Note: the PDK is modified. The flow below ran on ASAP7 with modified .lib files, in which the cells' delays, pin capacitances and power were randomly rescaled. The results are therefore not those of the original ASAP7. The other PDK files (.lef, .gds, wire RC) are unchanged.

`src/rtl/alu_op_dispatcher.sv`:
```
// Initiator side of the ALU16 start/finish protocol: takes one request at a time,
// drives start/operands to the control unit, captures the result and returns a response.
module alu_op_dispatcher #(
    parameter int TIMEOUT   = 64,
    parameter int LEGAL_OPS = 8
) (
    input  logic        clk,
    input  logic        rst_b,
    input  logic        req_valid,
    output logic        req_ready,
    input  logic [3:0]  req_op,
    input  logic [15:0] req_a,
    input  logic [15:0] req_b,
    output logic [3:0]  alu_s,
    output logic        alu_start,
    output logic [15:0] alu_x,
    output logic [15:0] alu_y,
    input  logic        alu_finish,
    input  logic [15:0] alu_hi,
    input  logic [15:0] alu_lo,
    output logic        rsp_valid,
    input  logic        rsp_ready,
    output logic [3:0]  rsp_op,
    output logic [15:0] rsp_hi,
    output logic [15:0] rsp_lo,
    output logic        rsp_illegal,
    output logic        rsp_timeout,
    output logic        busy,
    output logic        err_spurious
);

    typedef enum logic [2:0] {S_IDLE, S_ISSUE, S_WAIT, S_RESP, S_DRAIN} state_t;

    localparam int TW = $clog2(TIMEOUT + 1);
    localparam logic [TW-1:0] T_LAST = TW'(TIMEOUT - 1);

    state_t        state, state_nx;
    logic [TW-1:0] timer;
    logic          timer_last;
    logic          op_legal;

    assign timer_last = (timer == T_LAST);
    assign op_legal   = (32'(req_op) < LEGAL_OPS);

    // Handshake outputs are pure state decodes, so no input reaches an output combinationally
    assign req_ready = (state == S_IDLE);
    assign alu_start = (state == S_ISSUE);
    assign rsp_valid = (state == S_RESP);
    assign busy      = (state != S_IDLE);

    always_ff @(posedge clk or negedge rst_b) begin
        if (!rst_b) state <= S_IDLE;
        else        state <= state_nx;
    end

    always_comb begin
        state_nx = state;
        case (state)
            S_IDLE:  if (req_valid) state_nx = op_legal ? S_ISSUE : S_RESP;
            S_ISSUE: state_nx = S_WAIT;
            S_WAIT:  if (alu_finish || timer_last) state_nx = S_RESP;
            S_RESP:  if (rsp_ready) state_nx = rsp_timeout ? S_DRAIN : S_IDLE;
            S_DRAIN: if (alu_finish || timer_last) state_nx = S_IDLE;
            default: state_nx = S_IDLE;
        endcase
    end

    always_ff @(posedge clk or negedge rst_b) begin
        if (!rst_b) begin
            alu_s        <= '0;
            alu_x        <= '0;
            alu_y        <= '0;
            rsp_op       <= '0;
            rsp_hi       <= '0;
            rsp_lo       <= '0;
            rsp_illegal  <= 1'b0;
            rsp_timeout  <= 1'b0;
            timer        <= '0;
            err_spurious <= 1'b0;
        end else begin
            case (state)
                S_IDLE: begin
                    timer <= '0;
                    if (req_valid) begin
                        rsp_op      <= req_op;
                        rsp_hi      <= '0;
                        rsp_lo      <= '0;
                        rsp_illegal <= !op_legal;
                        rsp_timeout <= 1'b0;
                        // Illegal ops never reach the ALU, so its inputs keep their old values
                        if (op_legal) begin
                            alu_s <= req_op;
                            alu_x <= req_a;
                            alu_y <= req_b;
                        end
                    end
                end
                S_ISSUE: timer <= '0;
                S_WAIT: begin
                    if (alu_finish) begin
                        rsp_hi <= alu_hi;
                        rsp_lo <= alu_lo;
                        timer  <= '0;
                    end else if (timer_last) begin
                        rsp_timeout <= 1'b1;
                        rsp_hi      <= '0;
                        rsp_lo      <= '0;
                        timer       <= '0;
                    end else begin
                        timer <= timer + 1'b1;
                    end
                end
                S_RESP: timer <= '0;
                S_DRAIN: begin
                    if (alu_finish || timer_last) timer <= '0;
                    else                          timer <= timer + 1'b1;
                end
                default: timer <= '0;
            endcase

            if (alu_finish && (state == S_IDLE || state == S_ISSUE || state == S_RESP))
                err_spurious <= 1'b1;
        end
    end

endmodule

```
`config.mk`:
```
export PLATFORM = asap7
export DESIGN_NAME = alu_op_dispatcher
export DESIGN_NICKNAME = d
export VERILOG_FILES = /design/src/rtl/alu_op_dispatcher.sv
export SDC_FILE = /design/constraint.sdc
export NUM_CORES = 1
export LEC_CHECK = 0
export BUFFER_PORTS_ARGS = -buffer_cell BUFx4_ASAP7_75t_R
export CAP_MARGIN = 20
export CORE_ASPECT_RATIO = 0.5
export CORE_MARGIN = 1.5
export CORE_UTILIZATION = 51
export CORNER = TC
export DETAILED_ROUTE_END_ITERATION = 10
export GPL_TIMING_DRIVEN = 0
export PLACE_DENSITY = 0.83
export SYNTH_ARGS = -nofsm -noshare
export SYNTH_HDL_FRONTEND = slang
export SYNTH_SLANG_ARGS = --single-unit
export TC_NLDM_LIB_FILES = /design/modified/asap7sc7p5t_AO_RVT_TT_nldm_211120.lib /design/modified/asap7sc7p5t_INVBUF_RVT_TT_nldm_220122.lib /design/modified/asap7sc7p5t_OA_RVT_TT_nldm_211120.lib /design/modified/asap7sc7p5t_SIMPLE_RVT_TT_nldm_211120.lib /design/modified/asap7sc7p5t_SEQ_RVT_TT_nldm_220123.lib
```
`constraint.sdc`:
```
# times in ps, capacitances in fF
create_clock -name clk -period 347 [get_ports clk]
set_input_delay 69.4 -clock clk [delete_from_list [all_inputs] [get_ports clk]]
set_output_delay 69.4 -clock clk [all_outputs]
set_load 5 [all_outputs]
```
`asap7_excerpts/config.mk`:
```
# Some lines of asap7/config.mk
# A value set with ?= is a default, which the design's own settings replace.
export DONT_USE_CELLS          = *x1p*_ASAP7* *xp*_ASAP7*
export DONT_USE_CELLS          += SDF* ICG*
export MIN_ROUTING_LAYER       ?= M2
export MIN_CLK_ROUTING_LAYER   ?= M4
export MAX_ROUTING_LAYER       ?= M7
```
`asap7_excerpts/tech.lef`:
```
# Some lines of asap7/lef/asap7_tech_1x_201209.lef
LAYER M1
  TYPE ROUTING ;
  DIRECTION VERTICAL ;
  PITCH 0.036 ;
  WIDTH 0.018 ;
END M1
LAYER M2
  TYPE ROUTING ;
  DIRECTION HORIZONTAL ;
  WIDTH 0.018 ;
  PITCH 0.045 0.036 ;
END M2
LAYER M3
  TYPE ROUTING ;
  DIRECTION VERTICAL ;
  PITCH 0.036 ;
  WIDTH 0.018 ;
END M3
LAYER M4
  TYPE ROUTING ;
  DIRECTION HORIZONTAL ;
  PITCH 0.048 ;
  WIDTH 0.024 ;
END M4
LAYER M5
  TYPE ROUTING ;
  DIRECTION VERTICAL ;
  PITCH 0.048 ;
  WIDTH 0.024 ;
END M5
LAYER M6
  TYPE ROUTING ;
  DIRECTION HORIZONTAL ;
  PITCH 0.064 ;
  WIDTH 0.032 ;
END M6
LAYER M7
  TYPE ROUTING ;
  DIRECTION VERTICAL ;
  PITCH 0.064 ;
  WIDTH 0.032 ;
  TYPE ROUTING ;
  DIRECTION VERTICAL ;
END M7
# Some lines of asap7/lef/asap7sc7p5t_28_R_1x_220121a.lef
SITE asap7sc7p5t
  CLASS CORE ;
  SIZE 0.054 BY 0.270 ;
END asap7sc7p5t
```
`asap7_excerpts/setRC.tcl`:
```
# Some lines of asap7/setRC.tcl
# Resistance in kohm and capacitance in fF, per um of wire. Final timing uses extracted values instead.
set_layer_rc -layer M2 -resistance 4.62311E-02 -capacitance 1.84542E-01
set_layer_rc -layer M3 -resistance 3.63251E-02 -capacitance 1.53955E-01
set_layer_rc -layer M4 -resistance 2.03083E-02 -capacitance 1.89434E-01
set_layer_rc -layer M5 -resistance 1.93005E-02 -capacitance 1.71593E-01
set_layer_rc -layer M6 -resistance 1.18619E-02 -capacitance 1.76146E-01
set_layer_rc -layer M7 -resistance 1.25311E-02 -capacitance 1.47030E-01
set_wire_rc -signal -resistance 3.23151E-02 -capacitance 1.73323E-01
set_wire_rc -clock -resistance 5.13971E-02 -capacitance 1.44549E-01
```
`asap7_excerpts/modified/cells.lib`:
```
/* modified .lib: these are not the original PDK's values */
/* An excerpt, not the whole library; the values are the modified ones that the flow read. It holds,
   for a selection of cell families, the type with the most instances after synthesis (run 1). Some
   cells of the worst setup path after layout (run 1) are included. Delay tables are given for some
   arcs of that path, cut to the rows and columns near its slews and loads. Of an arc's conditions,
   only those that set its delay on the path are kept. Further tables are examples, with their first
   few index points only. Units and nominal conditions, the same in each file, are given once. Other
   cells, attributes and tables are omitted. */
/* /design/modified/asap7sc7p5t_AO_RVT_TT_nldm_211120.lib (modified) */
library (asap7sc7p5t_AO_RVT_TT_nldm_211120) {
  delay_model : table_lookup;
  capacitive_load_unit (1,ff);
  leakage_power_unit : "1pW";
  time_unit : "1ps";
  voltage_unit : "1V";
  nom_voltage : 0.7;
  lu_table_template (delay_template_7x7_x1) {
    variable_1 : input_net_transition;
    variable_2 : total_output_net_capacitance;
  }
  cell (AO21x1_ASAP7_75t_R) {
    area : 0.08748;
    leakage_power () {
      value : 72.7998;
    }
    pin (Y) {
      direction : output;
      function : "(A1 * A2) + (B)";
    }
    pin (A1) {
      direction : input;
      capacitance : 0.578266;
    }
    pin (A2) {
      direction : input;
      capacitance : 0.592821;
    }
    pin (B) {
      direction : input;
      capacitance : 0.593566;
    }
  }
  cell (AO32x1_ASAP7_75t_R) {
    area : 0.11664;
    pin (Y) {
      direction : output;
      function : "(A1 * A2 * A3) + (B1 * B2)";
      timing () {
        related_pin : "A2";
        timing_sense : positive_unate;
        timing_type : combinational;
        when : "(A1 * A3 * B1 * !B2)";
        cell_fall (delay_template_7x7_x1) {
          index_1 ("20, 40");
          index_2 ("0.72, 1.44, 2.88");
          values ( \
            "40.1272, 44.4382, 51.618", \
            "46.4995, 50.8212, 58.0269" \
          );
        }
      }
    }
    pin (A1) {
      direction : input;
      capacitance : 0.522495;
    }
    pin (A2) {
      direction : input;
      capacitance : 0.433547;
    }
    pin (A3) {
      direction : input;
      capacitance : 0.48394;
    }
    pin (B1) {
      direction : input;
      capacitance : 0.460773;
    }
    pin (B2) {
      direction : input;
      capacitance : 0.417178;
    }
  }
}
/* /design/modified/asap7sc7p5t_INVBUF_RVT_TT_nldm_220122.lib (modified) */
library (asap7sc7p5t_INVBUF_RVT_TT_nldm_211120) {
  lu_table_template (delay_template_7x7_x1) {
    variable_1 : input_net_transition;
    variable_2 : total_output_net_capacitance;
  }
  power_lut_template (power_template_7x7_x1) {
    variable_1 : input_transition_time;
    variable_2 : total_output_net_capacitance;
  }
  cell (BUFx2_ASAP7_75t_R) {
    area : 0.0729;
    leakage_power () {
      value : 106.412;
    }
    pin (Y) {
      direction : output;
      function : "A";
      timing () {
        related_pin : "A";
        timing_sense : positive_unate;
        timing_type : combinational;
        cell_fall (delay_template_7x7_x1) {
          index_1 ("20, 40");
          index_2 ("5.76, 11.52");
          values ( \
            "25.2922, 33.019", \
            "30.5775, 38.2545" \
          );
        }
      }
    }
    pin (A) {
      direction : input;
      capacitance : 0.646478;
    }
  }
  cell (INVx1_ASAP7_75t_R) {
    area : 0.04374;
    leakage_power () {
      value : 54.7399;
    }
    pin (Y) {
      direction : output;
      function : "!A";
      timing () {
        related_pin : "A";
        timing_sense : negative_unate;
        timing_type : combinational;
        cell_rise (delay_template_7x7_x1) {
          index_1 ("5, 10, 20");
          index_2 ("0.72, 1.44, 2.88");
          values ( \
            "8.08137, 11.5143, 18.2233", \
            "10.1783, 13.5906, 20.2561", \
            "13.564, 17.8643, 24.7626" \
          );
        }
      }
      internal_power () {
        related_pin : "A";
        rise_power (power_template_7x7_x1) {
          index_1 ("5, 10");
          index_2 ("0.72, 1.44, 2.88");
          values ( \
            "0.141028, 0.144718, 0.147211", \
            "0.134835, 0.138316, 0.139382" \
          );
        }
      }
    }
    pin (A) {
      direction : input;
      capacitance : 0.706718;
    }
  }
}
/* /design/modified/asap7sc7p5t_OA_RVT_TT_nldm_211120.lib (modified) */
library (asap7sc7p5t_OA_RVT_TT_nldm_211120) {
  lu_table_template (delay_template_7x7_x1) {
    variable_1 : input_net_transition;
    variable_2 : total_output_net_capacitance;
  }
  cell (OA21x2_ASAP7_75t_R) {
    area : 0.10206;
    leakage_power () {
      value : 110.25;
    }
    pin (Y) {
      direction : output;
      function : "(A1 * B) + (A2 * B)";
      timing () {
        related_pin : "A1";
        timing_sense : positive_unate;
        timing_type : combinational;
        cell_rise (delay_template_7x7_x1) {
          index_1 ("5, 10, 20");
          index_2 ("1.44, 2.88, 5.76");
          values ( \
            "14.9348, 17.546, 22.0782", \
            "16.0116, 18.6211, 23.1477", \
            "18.3555, 20.9253, 25.4599" \
          );
        }
      }
    }
    pin (A1) {
      direction : input;
      capacitance : 0.75437;
    }
    pin (A2) {
      direction : input;
      capacitance : 0.795452;
    }
    pin (B) {
      direction : input;
      capacitance : 0.778809;
    }
  }
}
/* /design/modified/asap7sc7p5t_SIMPLE_RVT_TT_nldm_211120.lib (modified) */
library (asap7sc7p5t_SIMPLE_RVT_TT_nldm_211120) {
  lu_table_template (delay_template_7x7_x1) {
    variable_1 : input_net_transition;
    variable_2 : total_output_net_capacitance;
  }
  power_lut_template (power_template_7x7_x1) {
    variable_1 : input_transition_time;
    variable_2 : total_output_net_capacitance;
  }
  cell (AND3x1_ASAP7_75t_R) {
    area : 0.08748;
    leakage_power () {
      value : 52.3952;
    }
    pin (Y) {
      direction : output;
      function : "(A * B * C)";
      timing () {
        related_pin : "A";
        timing_sense : positive_unate;
        timing_type : combinational;
        cell_rise (delay_template_7x7_x1) {
          index_1 ("5, 10, 20");
          index_2 ("0.72, 1.44, 2.88");
          values ( \
            "18.3987, 21.5759, 27.0095", \
            "19.4872, 22.7041, 28.0753", \
            "21.8947, 25.0191, 30.4433" \
          );
        }
      }
      internal_power () {
        related_pin : "C";
        rise_power (power_template_7x7_x1) {
          index_1 ("5, 10");
          index_2 ("0.72, 1.44, 2.88");
          values ( \
            "0.180762, 0.188647, 0.197122", \
            "0.174817, 0.182341, 0.190867" \
          );
        }
      }
    }
    pin (A) {
      direction : input;
      capacitance : 0.583857;
    }
    pin (B) {
      direction : input;
      capacitance : 0.547485;
    }
    pin (C) {
      direction : input;
      capacitance : 0.546767;
    }
  }
  cell (NAND2x1_ASAP7_75t_R) {
    area : 0.08748;
    leakage_power () {
      value : 52.9166;
    }
    pin (Y) {
      direction : output;
      function : "(!A) + (!B)";
      timing () {
        related_pin : "A";
        timing_sense : negative_unate;
        timing_type : combinational;
        cell_rise (delay_template_7x7_x1) {
          index_1 ("5, 10");
          index_2 ("0.72, 1.44");
          values ( \
            "9.23562, 11.8738", \
            "10.7623, 13.4871" \
          );
        }
      }
    }
    pin (A) {
      direction : input;
      capacitance : 1.0892;
    }
    pin (B) {
      direction : input;
      capacitance : 1.08936;
    }
  }
  cell (NOR2x1_ASAP7_75t_R) {
    area : 0.08748;
    leakage_power () {
      value : 82.0628;
    }
    pin (Y) {
      direction : output;
      function : "(!A * !B)";
      timing () {
        related_pin : "A";
        timing_sense : negative_unate;
        timing_type : combinational;
        cell_rise (delay_template_7x7_x1) {
          index_1 ("5, 10, 20");
          index_2 ("0.72, 1.44");
          values ( \
            "11.965, 15.582", \
            "13.9035, 17.549", \
            "16.9811, 21.0377" \
          );
        }
      }
    }
    pin (A) {
      direction : input;
      capacitance : 1.08147;
    }
    pin (B) {
      direction : input;
      capacitance : 1.09855;
    }
  }
  cell (OR4x2_ASAP7_75t_R) {
    area : 0.11664;
    leakage_power () {
      value : 130.531;
    }
    pin (Y) {
      direction : output;
      function : "(A) + (B) + (C) + (D)";
      timing () {
        related_pin : "D";
        timing_sense : positive_unate;
        timing_type : combinational;
        cell_fall (delay_template_7x7_x1) {
          index_1 ("10, 20, 40");
          index_2 ("1.44, 2.88, 5.76, 11.52");
          values ( \
            "54.3869, 59.9058, 68.5751, 82.597", \
            "56.5651, 62.0665, 70.7524, 84.7754", \
            "60.4992, 66.0149, 74.6719, 88.7368" \
          );
        }
      }
    }
    pin (A) {
      direction : input;
      capacitance : 0.814125;
    }
    pin (B) {
      direction : input;
      capacitance : 0.75566;
    }
    pin (C) {
      direction : input;
      capacitance : 0.751204;
    }
    pin (D) {
      direction : input;
      capacitance : 0.775061;
    }
  }
  cell (TIEHIx1_ASAP7_75t_R) {
    area : 0.04374;
    leakage_power () {
      value : 0.719003;
    }
    pin (H) {
      direction : output;
      function : "1";
    }
  }
  cell (XOR2x2_ASAP7_75t_R) {
    area : 0.16038;
    leakage_power () {
      value : 191.436;
    }
    pin (Y) {
      direction : output;
      function : "(A * !B) + (!A * B)";
      timing () {
        related_pin : "A";
        timing_sense : positive_unate;
        timing_type : combinational;
        when : "!B";
        cell_rise (delay_template_7x7_x1) {
          index_1 ("5, 10, 20");
          index_2 ("1.44, 2.88, 5.76");
          values ( \
            "23.5173, 27.5057, 34.3412", \
            "24.7488, 28.7345, 35.5699", \
            "27.0324, 30.9995, 37.811" \
          );
        }
      }
    }
    pin (A) {
      direction : input;
      capacitance : 1.2063;
    }
    pin (B) {
      direction : input;
      capacitance : 1.27336;
    }
  }
}
/* /design/modified/asap7sc7p5t_SEQ_RVT_TT_nldm_220123.lib (modified) */
library (asap7sc7p5t_SEQ_RVT_TT_nldm_220123) {
  lu_table_template (delay_template_7x7) {
    variable_1 : input_net_transition;
    variable_2 : total_output_net_capacitance;
  }
  power_lut_template (passive_power_template_7x1) {
    variable_1 : input_transition_time;
  }
  cell (DFFASRHQNx1_ASAP7_75t_R) {
    area : 0.37908;
    leakage_power () {
      value : 155.82;
    }
    pin (QN) {
      direction : output;
      function : "IQN";
      timing () {
        related_pin : "CLK";
        timing_sense : non_unate;
        timing_type : rising_edge;
        cell_fall (delay_template_7x7) {
          index_1 ("20, 40, 80");
          index_2 ("1.44, 2.88, 5.76, 11.52");
          values ( \
            "42.9875, 49.1682, 58.3016, 73.0041", \
            "46.8397, 53.0223, 62.1584, 76.8713", \
            "52.4281, 58.6124, 67.7511, 82.4663" \
          );
        }
      }
    }
    pin (CLK) {
      direction : input;
      capacitance : 0.467528;
      internal_power () {
        when : "(!D * !RESETN * !SETN * !QN)";
        rise_power (passive_power_template_7x1) {
          index_1 ("5, 10, 20");
          values ( \
            "0.38717, 0.382957, 0.375881" \
          );
        }
      }
    }
    pin (D) {
      direction : input;
      capacitance : 0.567296;
    }
    pin (RESETN) {
      direction : input;
      capacitance : 0.747188;
    }
    pin (SETN) {
      direction : input;
      capacitance : 1.09024;
    }
    ff (IQN,IQNN) {
      clear : "!SETN";
      clocked_on : "CLK";
      next_state : "!D";
      preset : "!RESETN";
    }
  }
}
```
(results with the modified .lib)
==> Use of the excerpt's cells after synthesis (run 1) <==
{ "synth_cell_usage": {"columns": ["cell_type", "n", "total_area_um2"], "rows": [
  ["DFFASRHQNx1", 84, 31.843],
  ["INVx1", 82, 3.587],
  ["AND3x1", 43, 3.762],
  ["AO21x1", 39, 3.412],
  ["AO32x1", 33, 3.849],
  ["BUFx2", 24, 1.750],
  ["NAND2x1", 5, 0.437],
  ["OA21x2", 4, 0.408],
  ["XOR2x2", 3, 0.481],
  ["OR4x2", 3, 0.350],
  ["NOR2x1", 3, 0.262],
  ["TIEHIx1", 1, 0.044],
  ["other types (10)", 20, 2.085],
  ["total", 344, 52.269]
]} }

==> Worst setup path after layout (run 1), arc by arc <==
With extracted wires. A load is pins plus wire; the timer also models wire resistance, so a delay can differ from the table's value at that load.
{ "layout_launch": {"path_kind": "reg2reg", "launch_clock_arrival_ps": 50.4} }
{ "layout_path_arcs": {"columns": ["cell_type", "arc", "edge_in_out", "input_wire_delay_ps", "input_slew_ps", "fanout", "load_fF", "arc_delay_ps", "out_arrival_ps"], "rows": [
  ["DFFASRHQNx1", "CLK to QN", "rise to fall", 0.0, 20.4, 3, 3.63, 51.4, 101.8],
  ["OR4x2", "C to Y", "fall to fall", 0.5, 30.3, 4, 4.10, 67.1, 169.4],
  ["OR4x2", "D to Y", "fall to fall", 0.8, 32.9, 5, 4.19, 68.3, 238.5],
  ["OR4x2", "D to Y", "fall to fall", 0.4, 33.2, 6, 4.69, 69.5, 308.3],
  ["BUFx2", "A to Y", "fall to fall", 1.4, 36.8, 10, 6.80, 30.8, 340.5],
  ["AO32x1", "A2 to Y", "fall to fall", 0.5, 23.1, 1, 0.68, 40.8, 381.9]
]} }
{ "layout_capture": {"arrival_ps": 382.0, "required_ps": 392.2, "path_slack_ps": 10.2} }

(results with the modified .lib)
==> impl_metrics.tcl, run 1 <==
set metrics [dict create \
    status "finished, final reports clean" \
    dpl_cell_area_um2 72.83 \
    syn-cell-area_um2 52.27 \
    r2r-end "rsp_lo[14]$_DFFE_PN0P_" \
    routedWlPerCell_um 1.833 \
    grt_use_m2 0.1773 \
    crit_path_end_kind "flip-flop" \
    grt_pass1_wl_mm 1.884 \
    finalNonFillerCells 651 \
    rr_worst_depth 5 \
    gr-total-overflow 0 \
    ir_drop_mv 6.324 \
    cellLeakagePower_uw 0.03739 \
    cts_hold_buffers 0 \
    avgSynthCellArea_um2 0.1519 \
    dieArea_um2 175.9 \
    vias 4153 \
    seq_area_um2 31.84 \
    die_w_um 17.32 \
    track_usage 0.08302 \
    seqPwrFrac 0.350 \
    dp_hpwl_um 911 \
    finalClockSkew_ps 3.222 \
    swShare 0.3100 \
    worst_ep_required_time_ps 392 \
    coreArea_um2 100.1 \
    busiest_layer "M2" \
    drtAntennaViolNets 0 \
    worst_pin_slew_ps 215.0 \
    io_pins 152 \
    syn_inst 344 \
    post-route-min-period_ps 336.8 \
    synthXorXnorAreaFrac 0.009205 \
    grt_max_degree 85 \
    ys_warn_count 1 \
    core.rowCount 26 \
    path_class "reg2reg" \
    yosysSeqAreaShare 0.6092 \
    power_switching_uw 580.9 \
    layout-drive-gt1-share 0.3623 \
    max_cap_violations 0 \
    internal_power_uw 1293 \
    numPortBuffers 151 \
    clock_latency_ps 50 \
    p_per_area_nw_per_um2 25030 \
    drv_slew 0 \
    nets 667 \
    setup_tns_ps 0 \
    yosys.area_share.simple 0.1180 \
    synth_comb_area_leader "compound AO/OA/AOI/OAI gates" \
    period_share 0.9706 \
    synthAdderAreaFrac 0 \
    cts_root_buffer "BUFx4" \
    total_power_uw 1874 \
    die_h_um 10.16 \
    grt_util_m3 0.1531 \
    dp.cells 630 \
    drcViolationCount 0 \
    drt_iter0_drc 139 \
    ys_ff_latch 84 \
    ctsHtreeMaxLevel 3 \
    gp_congestion 0.5532 \
    first_global_vias 3796 \
    critPathLaunchType "flip-flop" \
    cp_data_arrival_time_ps 382 \
    path_clk_slew_ps 20 \
    grt_util_m4 0.03992 \
    clock-sinks 84 \
    hold_class "in2async" \
    cts_tree "done" \
    comb_power_share 0.536 \
    start_util 0.5223 \
    cts_buffers 9 \
    drt-total-wl_mm 1.193 \
    rsz0062_at_grt "false" \
    setup_viol 0 \
    fillers 527 \
    post-route-util 0.7481 \
    cts_max_path_buffers 2 \
    antenna_cells 0 \
    reg2reg_slack_ps 10 \
    max-slew-margin-rel 0.3281 \
    power_frac_clock 0.114 \
    max_freq_mhz 2969 \
    synth-compound-area-share 0.1607 \
    first_pass_iters 4 \
    syn_to_final_growth_pct 43.24 \
    r2r_start "timer[2]$_DFF_PN0_" \
    fin_area_um2 74.87 \
    hold_viol_final 0 \
    ys_types 22 \
    cp_max_fo 10 \
    multi_input_comb_area_um2 15.05 \
    vias_per_cell 6.379 \
]
## power groups by stage
stage	registers, uW	logic (uW)	clock network (uW)
after floorplan	664	603	0
after global placement	667	995	0
after detailed placement	668	999	0
after CTS	657	1000	216
after global routing	661	1040	223
final	656	1000	214
## cell usage after synthesis, drive strengths merged
library cell,instances,area [um2]
OA21,4,0.4082
OR4,3,0.3499
OR5,1,0.1166
TIEHI,1,0.04374
NAND3,1,0.1604
OAI21,2,0.2333
AND3,43,3.762
OA211,2,0.2333
INV,82,3.587
AO32,33,3.849
BUF,24,1.750
AND2,6,0.5249
OR3,3,0.2624
AND4,1,0.1166
OR2,2,0.1750
AO21,39,3.412
DFFASRHQN,84,31.84
AO221,1,0.1458
NAND2,5,0.4374
XOR2,3,0.4811
AOI21,1,0.1166
NOR2,3,0.2624
## worst max-delay path by stage
| stage | from | to | slack [ps] | cells after the start |
|---|---|---|---|---|
| 5_1_grt | timer[2]$_DFF_PN0_ | rsp_lo[14]$_DFFE_PN0P_ | 3 | 5 |
| 3_5_place_dp | timer[0]$_DFF_PN0_ | rsp_lo[8]$_DFFE_PN0P_ | 4 | 5 |
| 6_report | timer[2]$_DFF_PN0_ | rsp_lo[14]$_DFFE_PN0P_ | 10 | 5 |
| 4_1_cts | timer[0]$_DFF_PN0_ | rsp_lo[8]$_DFFE_PN0P_ | 0.5 | 5 |
| 3_3_place_gp | timer[0]$_DFF_PN0_ | rsp_lo[7]$_DFFE_PN0P_ | 7 | 5 |
| 2_1_floorplan | timer[0]$_DFF_PN0_ | rsp_lo[10]$_DFFE_PN0P_ | 25 | 5 |
## per-stage QoR
stage / setup WS, ps / hold slack, ps
after floorplan: 24.50 / 44.27
after global placement: 6.621 / 45.80
after detailed placement: 4.243 / 46.08
after CTS: 0.5400 / 40.70
after global routing: 3.139 / 39.10
final: 10.20 / 38.71
## area by class of cell
| class | instances | share of cell area |
|---|---|---|
| buffer | 24 | 0.02337 |
| clock buffer | 12 | 0.01792 |
| clock inverter | 4 | 0.003505 |
| multi-input combinational | 153 | 0.2010 |
| sequential | 84 | 0.4253 |
| inverter | 82 | 0.04791 |
| timing repair buffer | 156 | 0.2117 |
| tap | 52 | 0.02025 |
| tie | 84 | 0.04907 |
## logic make-up (layout without fill, tap and decap cells)
logic type,count (synthesis),after routing
buffers and inverters,106,278
AND/OR/NAND/NOR,68,68
XOR/XNOR,3,3
flip-flops,84,84
other,1,84
AO/OA/AOI/OAI,82,82
## sequential cells by signal, indices dropped and copies added (netlist names)
| register | count |
|---|---|
| alu_x | 16 |
| alu_y | 16 |
| rsp_hi | 16 |
| rsp_lo | 16 |
| timer | 7 |
| alu_s | 4 |
| rsp_op | 4 |
| state | 3 |
| err_spurious | 1 |
| rsp_timeout | 1 |
## metal layers
| layer | share of wire | wire length (um) |
|---|---|---|
| M2 | 0.34 | 407 |
| M3 | 0.45 | 533 |
| M4 | 0.12 | 143 |
| M5 | 0.091 | 109 |
| M6 | 0 | 0 |
| M7 | 0 | 0 |
## worst max-delay path: stages (launching register included)
cell	delay (ps)
DFFASRHQNx1	51
OR4x2	67
OR4x2	68
OR4x2	69
BUFx2	31
AO32x1	41
## layout by cell type (no fill, tap or decap), types with 3 or more instances in the layout
master	n
BUFx3	5
OA21x2	4
AO21x1	39
INVx1	82
AO32x1	33
NOR2x1	3
NAND2x1	5
XOR2x2	3
BUFx2	25
AND2x2	6
BUFx4	160
OR4x2	3
AND3x1	43
DFFASRHQNx1	84
TIEHIx1	84
OR3x1	3
## repair_timing
action,in CTS,in global routing
resized for setup,0,0
setup buffers,0,5
endpoints found under the setup margin,0,29
Power figures use the tool's default switching activity.
==> inputs of run 2 (changes only) <==
--- a/config.mk
+++ b/config.mk
@@ -12,7 +12,6 @@
 export CORE_UTILIZATION = 51
 export CORNER = TC
 export DETAILED_ROUTE_END_ITERATION = 10
-export GPL_TIMING_DRIVEN = 0
 export PLACE_DENSITY = 0.83
 export SYNTH_ARGS = -nofsm -noshare
 export SYNTH_HDL_FRONTEND = slang
(results with the modified .lib)
==> run 2 against run 1 <==
Against the previous run:
- non-clock buffer count decreased by 21
- power up 0.94%
- flip-flop and latch count unchanged
- sequential power is 0.9% higher
- hold slack improved by 2.6 ps
- maximum frequency is 0.11% higher
- clock skew rose by 0.077 ps
- clock-buffer cell count rose by 1
- largest cell class unchanged
- critical path depth stayed put
- register-to-register slack about the same
- die area stayed put
- largest power group unchanged
- first-iteration DRC count shrank 37%
==> impl_metrics.tcl, run 2 (synthesized netlist as in run 1, its figures left out) <==
set metrics [dict create \
    comb_power_share 0.512 \
    place_worst_setup_slack_ps 22.34 \
    worst_hold_slack_ps 41.30 \
    path_clk_slew_ps 20 \
    whs_path_depth 2 \
    busiest_layer "M2" \
    vias_per_cell 6.471 \
    dpl_cell_area_um2 71.78 \
    final_cell_mix "BUFx4 (160), DFFASRHQNx1 (84), TIEHIx1 (84), INVx1 (82), AND3x1 (43)" \
    crit_chain "OR4x2, OR4x2, OR4x2, BUFx3, AO32x1" \
    period_share 0.9696 \
    reg2reg_slack_ps 11 \
    cts_hold_buffers 0 \
    seqPwrFrac 0.350 \
    clock_latency_ps 51 \
    routedWlPerCell_um 1.902 \
    fin_area_um2 73.79 \
    dp_hpwl_um 892.5 \
    hold_class "in2reg" \
    rsz0062_at_grt "false" \
    grt_max_degree 85 \
    setup_tns_ps 0 \
    cts_setup_buffers 0 \
    min_to "alu_y[0]$_DFFE_PN0P_" \
    rr_worst_depth 5 \
    post-route-util 0.7373 \
    cts_buffers 9 \
    power_switching_uw 580.2 \
    grt_util_m3 0.1570 \
    drcViolationCount 0 \
    cellLeakagePower_uw 0.03638 \
    coreArea_um2 100.1 \
    drtAntennaViolNets 0 \
    ctsHtreeMaxLevel 3 \
    crit_buf_inv 1 \
    die_w_um 17.32 \
    max-slew-margin-rel 0.3607 \
    post-route-min-period_ps 336.4 \
    cts_root_buffer "BUFx4" \
    cts_max_path_buffers 2 \
    clock-sinks 84 \
    numPortBuffers 151 \
    crit_path_end_kind "flip-flop" \
    gp_congestion 0.5459 \
    max_cap_violations 0 \
    final_common_cell "BUFx4" \
    first_global_vias 3774 \
    cp_max_fo 33 \
    drv_slew 0 \
    die_h_um 10.16 \
    worst_pin_slew_ps 204.6 \
    ir_drop_mv 6.561 \
    status "finished, final reports clean" \
    worstHoldStart "req_b[0]" \
    worst_ep_required_time_ps 392 \
    layout_setup_ws_ps 10.56 \
    max_freq_mhz 2972 \
    crit_family "simple AND/OR/NAND/NOR gates" \
    nets 646 \
    internal_power_uw 1311 \
    grt_use_m2 0.1615 \
    cts_resized 0 \
    vias 4077 \
    r2r-end "rsp_lo[7]$_DFFE_PN0P_" \
    track_usage 0.08129 \
    cp_data_arrival_time_ps 382 \
    critPathLaunchType "flip-flop" \
    setup_viol 0 \
    first_pass_iters 3 \
    hold_viol_final 0 \
    gr-total-overflow 0 \
    finalClockSkew_ps 3.299 \
    syn_to_final_growth_pct 41.17 \
    start_util 0.5223 \
    drt-total-wl_mm 1.198 \
    critPathSlowestCell "OR4x2" \
    grt_util_m4 0.03772 \
    r2r_start "timer[0]$_DFF_PN0_" \
    antenna_cells 0 \
    p_per_area_nw_per_um2 25640 \
    layout-drive-gt1-share 0.3391 \
    critPathMaxStageDelay_ps 66 \
    crit_top_cell "OR4x2" \
    cts_tree "done" \
    drt_iter0_drc 87 \
    core.rowCount 26 \
    dieArea_um2 175.9 \
    grt_pass1_wl_mm 1.837 \
    swShare 0.3067 \
    io_pins 152 \
    power_frac_clock 0.138 \
    path_class "reg2reg" \
]
## run 2: changes by cell type in the layout (fill, tap and decap cells not counted)
cell | before | now
BUFx3 | 5 | 8
INVx5 | 0 | 1
INVx2 | 2 | 0
BUFx8 | 2 | 3
BUFx16f | 0 | 1
BUFx2 | 25 | 0
## run 2: cell type report
class / instances / area [um2]
inverters: 82 / 3.587
fillers: 534 / 26.29
clock inverters: 3 / 0.2479
clock buffers: 13 / 1.764
well taps: 52 / 1.516
flip-flops and latches: 84 / 31.84
tie cells: 84 / 3.674
multi-input cells: 153 / 15.05
repair buffers: 159 / 16.11
## run 2: stage by stage
stage	std cells	power (uW)
floorplan	427	1266
global placement	614	1640
detailed placement	614	1646
CTS	630	1901
global route	630	1935
finish	630	1892
## run 2: layer usage
metal / part of all wire / routed length (um) / up-vias
M1: - / - / 1512
M7: 0 / 0 / -
M6: 0 / 0 / 0
M5: 0.098 / 117 / 2
M4: 0.11 / 129 / 104
M2: 0.33 / 400 / 2142
M3: 0.46 / 550 / 317
## run 2: how the worst max path moves through the flow
stage                             startpoint                     end  slack (ps)  cells past startpoint
after floorplan           timer[0]$_DFF_PN0_  rsp_lo[10]$_DFFE_PN0P_          25                      5
after global placement    timer[0]$_DFF_PN0_  rsp_hi[12]$_DFFE_PN0P_          26                      5
after detailed placement  timer[0]$_DFF_PN0_   rsp_lo[7]$_DFFE_PN0P_          22                      5
after CTS                 timer[0]$_DFF_PN0_   rsp_lo[7]$_DFFE_PN0P_          17                      5
after global routing      timer[0]$_DFF_PN0_   rsp_lo[7]$_DFFE_PN0P_           7                      5
final                     timer[0]$_DFF_PN0_   rsp_lo[7]$_DFFE_PN0P_          11                      5
## run 2: power groups by stage
stage          combinational, uW  sequential [uW]  clock, uW
2_1_floorplan                603              664          0
3_3_place_gp                 968              672          0
3_5_place_dp                 972              674          0
4_1_cts                      975              663        263
5_1_grt                      997              667        271
6_report                     968              662        261
==> inputs of run 3 (changes only) <==
--- a/config.mk
+++ b/config.mk
@@ -13,6 +13,7 @@
 export CORNER = TC
 export DETAILED_ROUTE_END_ITERATION = 10
 export PLACE_DENSITY = 0.83
+export RECOVER_POWER = 50
 export SYNTH_ARGS = -nofsm -noshare
 export SYNTH_HDL_FRONTEND = slang
 export SYNTH_SLANG_ARGS = --single-unit
(results with the modified .lib)
==> run 3 against run 2 <==
Against the previous run:
- the flow now finishes with violations (max-slew violations)
- hold slack barely moved
- via count rose by 0.15%
- combinational power barely moved
- non-clock buffer count did not move
- cell count did not move
- critical path type unchanged
- critical endpoint unchanged
- largest cell class unchanged
- largest power group unchanged
==> impl_metrics.tcl, run 3 (synthesized netlist as in run 1, its figures left out) <==
set metrics [dict create \
    ctsHtreeMaxLevel 3 \
    drt_iter0_drc 97 \
    setup_viol 0 \
    dr_wl_m4_um 133 \
    wl_m2_um 402 \
    cts_buffers 9 \
    busiest_layer "M2" \
    ir_drop_mv 6.560 \
    violations "max-slew violations" \
    max_freq_mhz 2964 \
    crit_chain "OR4x2, OR4x2, OR4x2, BUFx3, AO32x1" \
    cellLeakagePower_uw 0.03629 \
    track_usage 0.08129 \
    post-route-min-period_ps 337.4 \
    numPortBuffers 151 \
    gr-total-overflow 0 \
    dp.cells 614 \
    grt_util_m3 0.1570 \
    worst_hold_slack_ps 41.27 \
    cts_tree "done" \
    cts_setup_buffers 0 \
    coreArea_um2 100.1 \
    critPathMaxStageDelay_ps 66 \
    finalClockSkew_ps 3.468 \
    path_clk_slew_ps 21 \
    r2r-end "rsp_lo[7]$_DFFE_PN0P_" \
    critPathSlowestCell "OR4x2" \
    path_class "reg2reg" \
    status "finished, violations left" \
    crit_buf_inv 1 \
    grt_max_degree 85 \
    crit_family "simple AND/OR/NAND/NOR gates" \
    first_global_vias 3774 \
    die_h_um 10.16 \
    final_cell_mix "BUFx4 (159), DFFASRHQNx1 (84), TIEHIx1 (84), INVx1 (82), AND3x1 (43)" \
    cts_max_path_buffers 2 \
    p_per_area_nw_per_um2 25660 \
    rr_worst_depth 5 \
    layout-drive-gt1-share 0.3391 \
    vias 4083 \
    max-slew-margin-rel -0.01756 \
    dp_hpwl_um 892.5 \
    whs_path_depth 2 \
    die_w_um 17.32 \
    setup_tns_ps 0 \
    r2r_start "timer[0]$_DFF_PN0_" \
    start_util 0.5223 \
    gp_congestion 0.5459 \
    cp-startpoint "timer[0]$_DFF_PN0_" \
    min_to "alu_y[0]$_DFFE_PN0P_" \
    critPathLaunchType "flip-flop" \
    worstHoldStart "req_b[0]" \
    final_common_cell "BUFx4" \
    clock-sinks 84 \
    period_share 0.9723 \
    grt_use_m2 0.1615 \
    vias_per_cell 6.481 \
    cts_root_buffer "BUFx4" \
    cts_resized 0 \
    clock_latency_ps 51 \
    drv_slew 23 \
    worst_ep_required_time_ps 393 \
    cts_hold_buffers 0 \
    cp_data_arrival_time_ps 383 \
    worst_pin_slew_ps 325.6 \
    finalNonFillerCells 630 \
    rsz0062_at_grt "false" \
    dieArea_um2 175.9 \
    max_cap_violations 0 \
    cp_max_fo 33 \
    core.rowCount 26 \
    drcViolationCount 0 \
    grt_util_m4 0.03772 \
    io_pins 152 \
    crit_top_cell "OR4x2" \
    nets 646 \
    total_power_uw 1892 \
    antenna_cells 0 \
    fillers 534 \
    reg2reg_slack_ps 10 \
    syn_to_final_growth_pct 41.09 \
    drtAntennaViolNets 0 \
    post-route-util 0.7369 \
    grt_pass1_wl_mm 1.837 \
    wl_m3_um 542 \
    first_pass_iters 3 \
    routedWlPerCell_um 1.900 \
    drt-total-wl_mm 1.197 \
    crit_path_end_kind "flip-flop" \
    hold_class "in2reg" \
    hold_viol_final 0 \
]
[run 3: final cells by class]
type	count	area, um2	share of cell area
inverter	82	3.587	0.04864
sequential	84	31.84	0.4318
tap	52	1.516	0.02056
multi-input combinational	153	15.05	0.2040
clock buffer	13	1.764	0.02392
clock inverter	3	0.2479	0.003361
timing repair buffer	159	16.07	0.2179
tie	84	3.674	0.04982
[run 3: routing by layer]
metal | vias to the layer above | share of wire
M5 | 2 | 0.098
M4 | 104 | 0.11
M3 | 341 | 0.45
M7 | - | 0
M6 | 0 | 0
M1 | 1512 | -
M2 | 2124 | 0.34
[run 3: worst max-delay path by stage]
stage | endpoint | cells after the start
after floorplan | rsp_lo[10]$_DFFE_PN0P_ | 5
after global placement | rsp_hi[12]$_DFFE_PN0P_ | 5
after detailed placement | rsp_lo[7]$_DFFE_PN0P_ | 5
after CTS | rsp_lo[7]$_DFFE_PN0P_ | 5
after global routing | rsp_lo[7]$_DFFE_PN0P_ | 5
final | rsp_lo[7]$_DFFE_PN0P_ | 5
[run 3: per-stage QoR]
stage,area [um2],setup WS (ps)
floorplan,55.90,24.50
global placement,71.78,25.96
detailed placement,71.78,22.34
CTS,73.79,16.73
global route,73.75,7.814
finish,73.75,9.601
[run 3: report_power, final]
group	internal, uW	switching [uW]
clock	160	102
sequential	613	49.5
combinational	538	429
total	1310	581
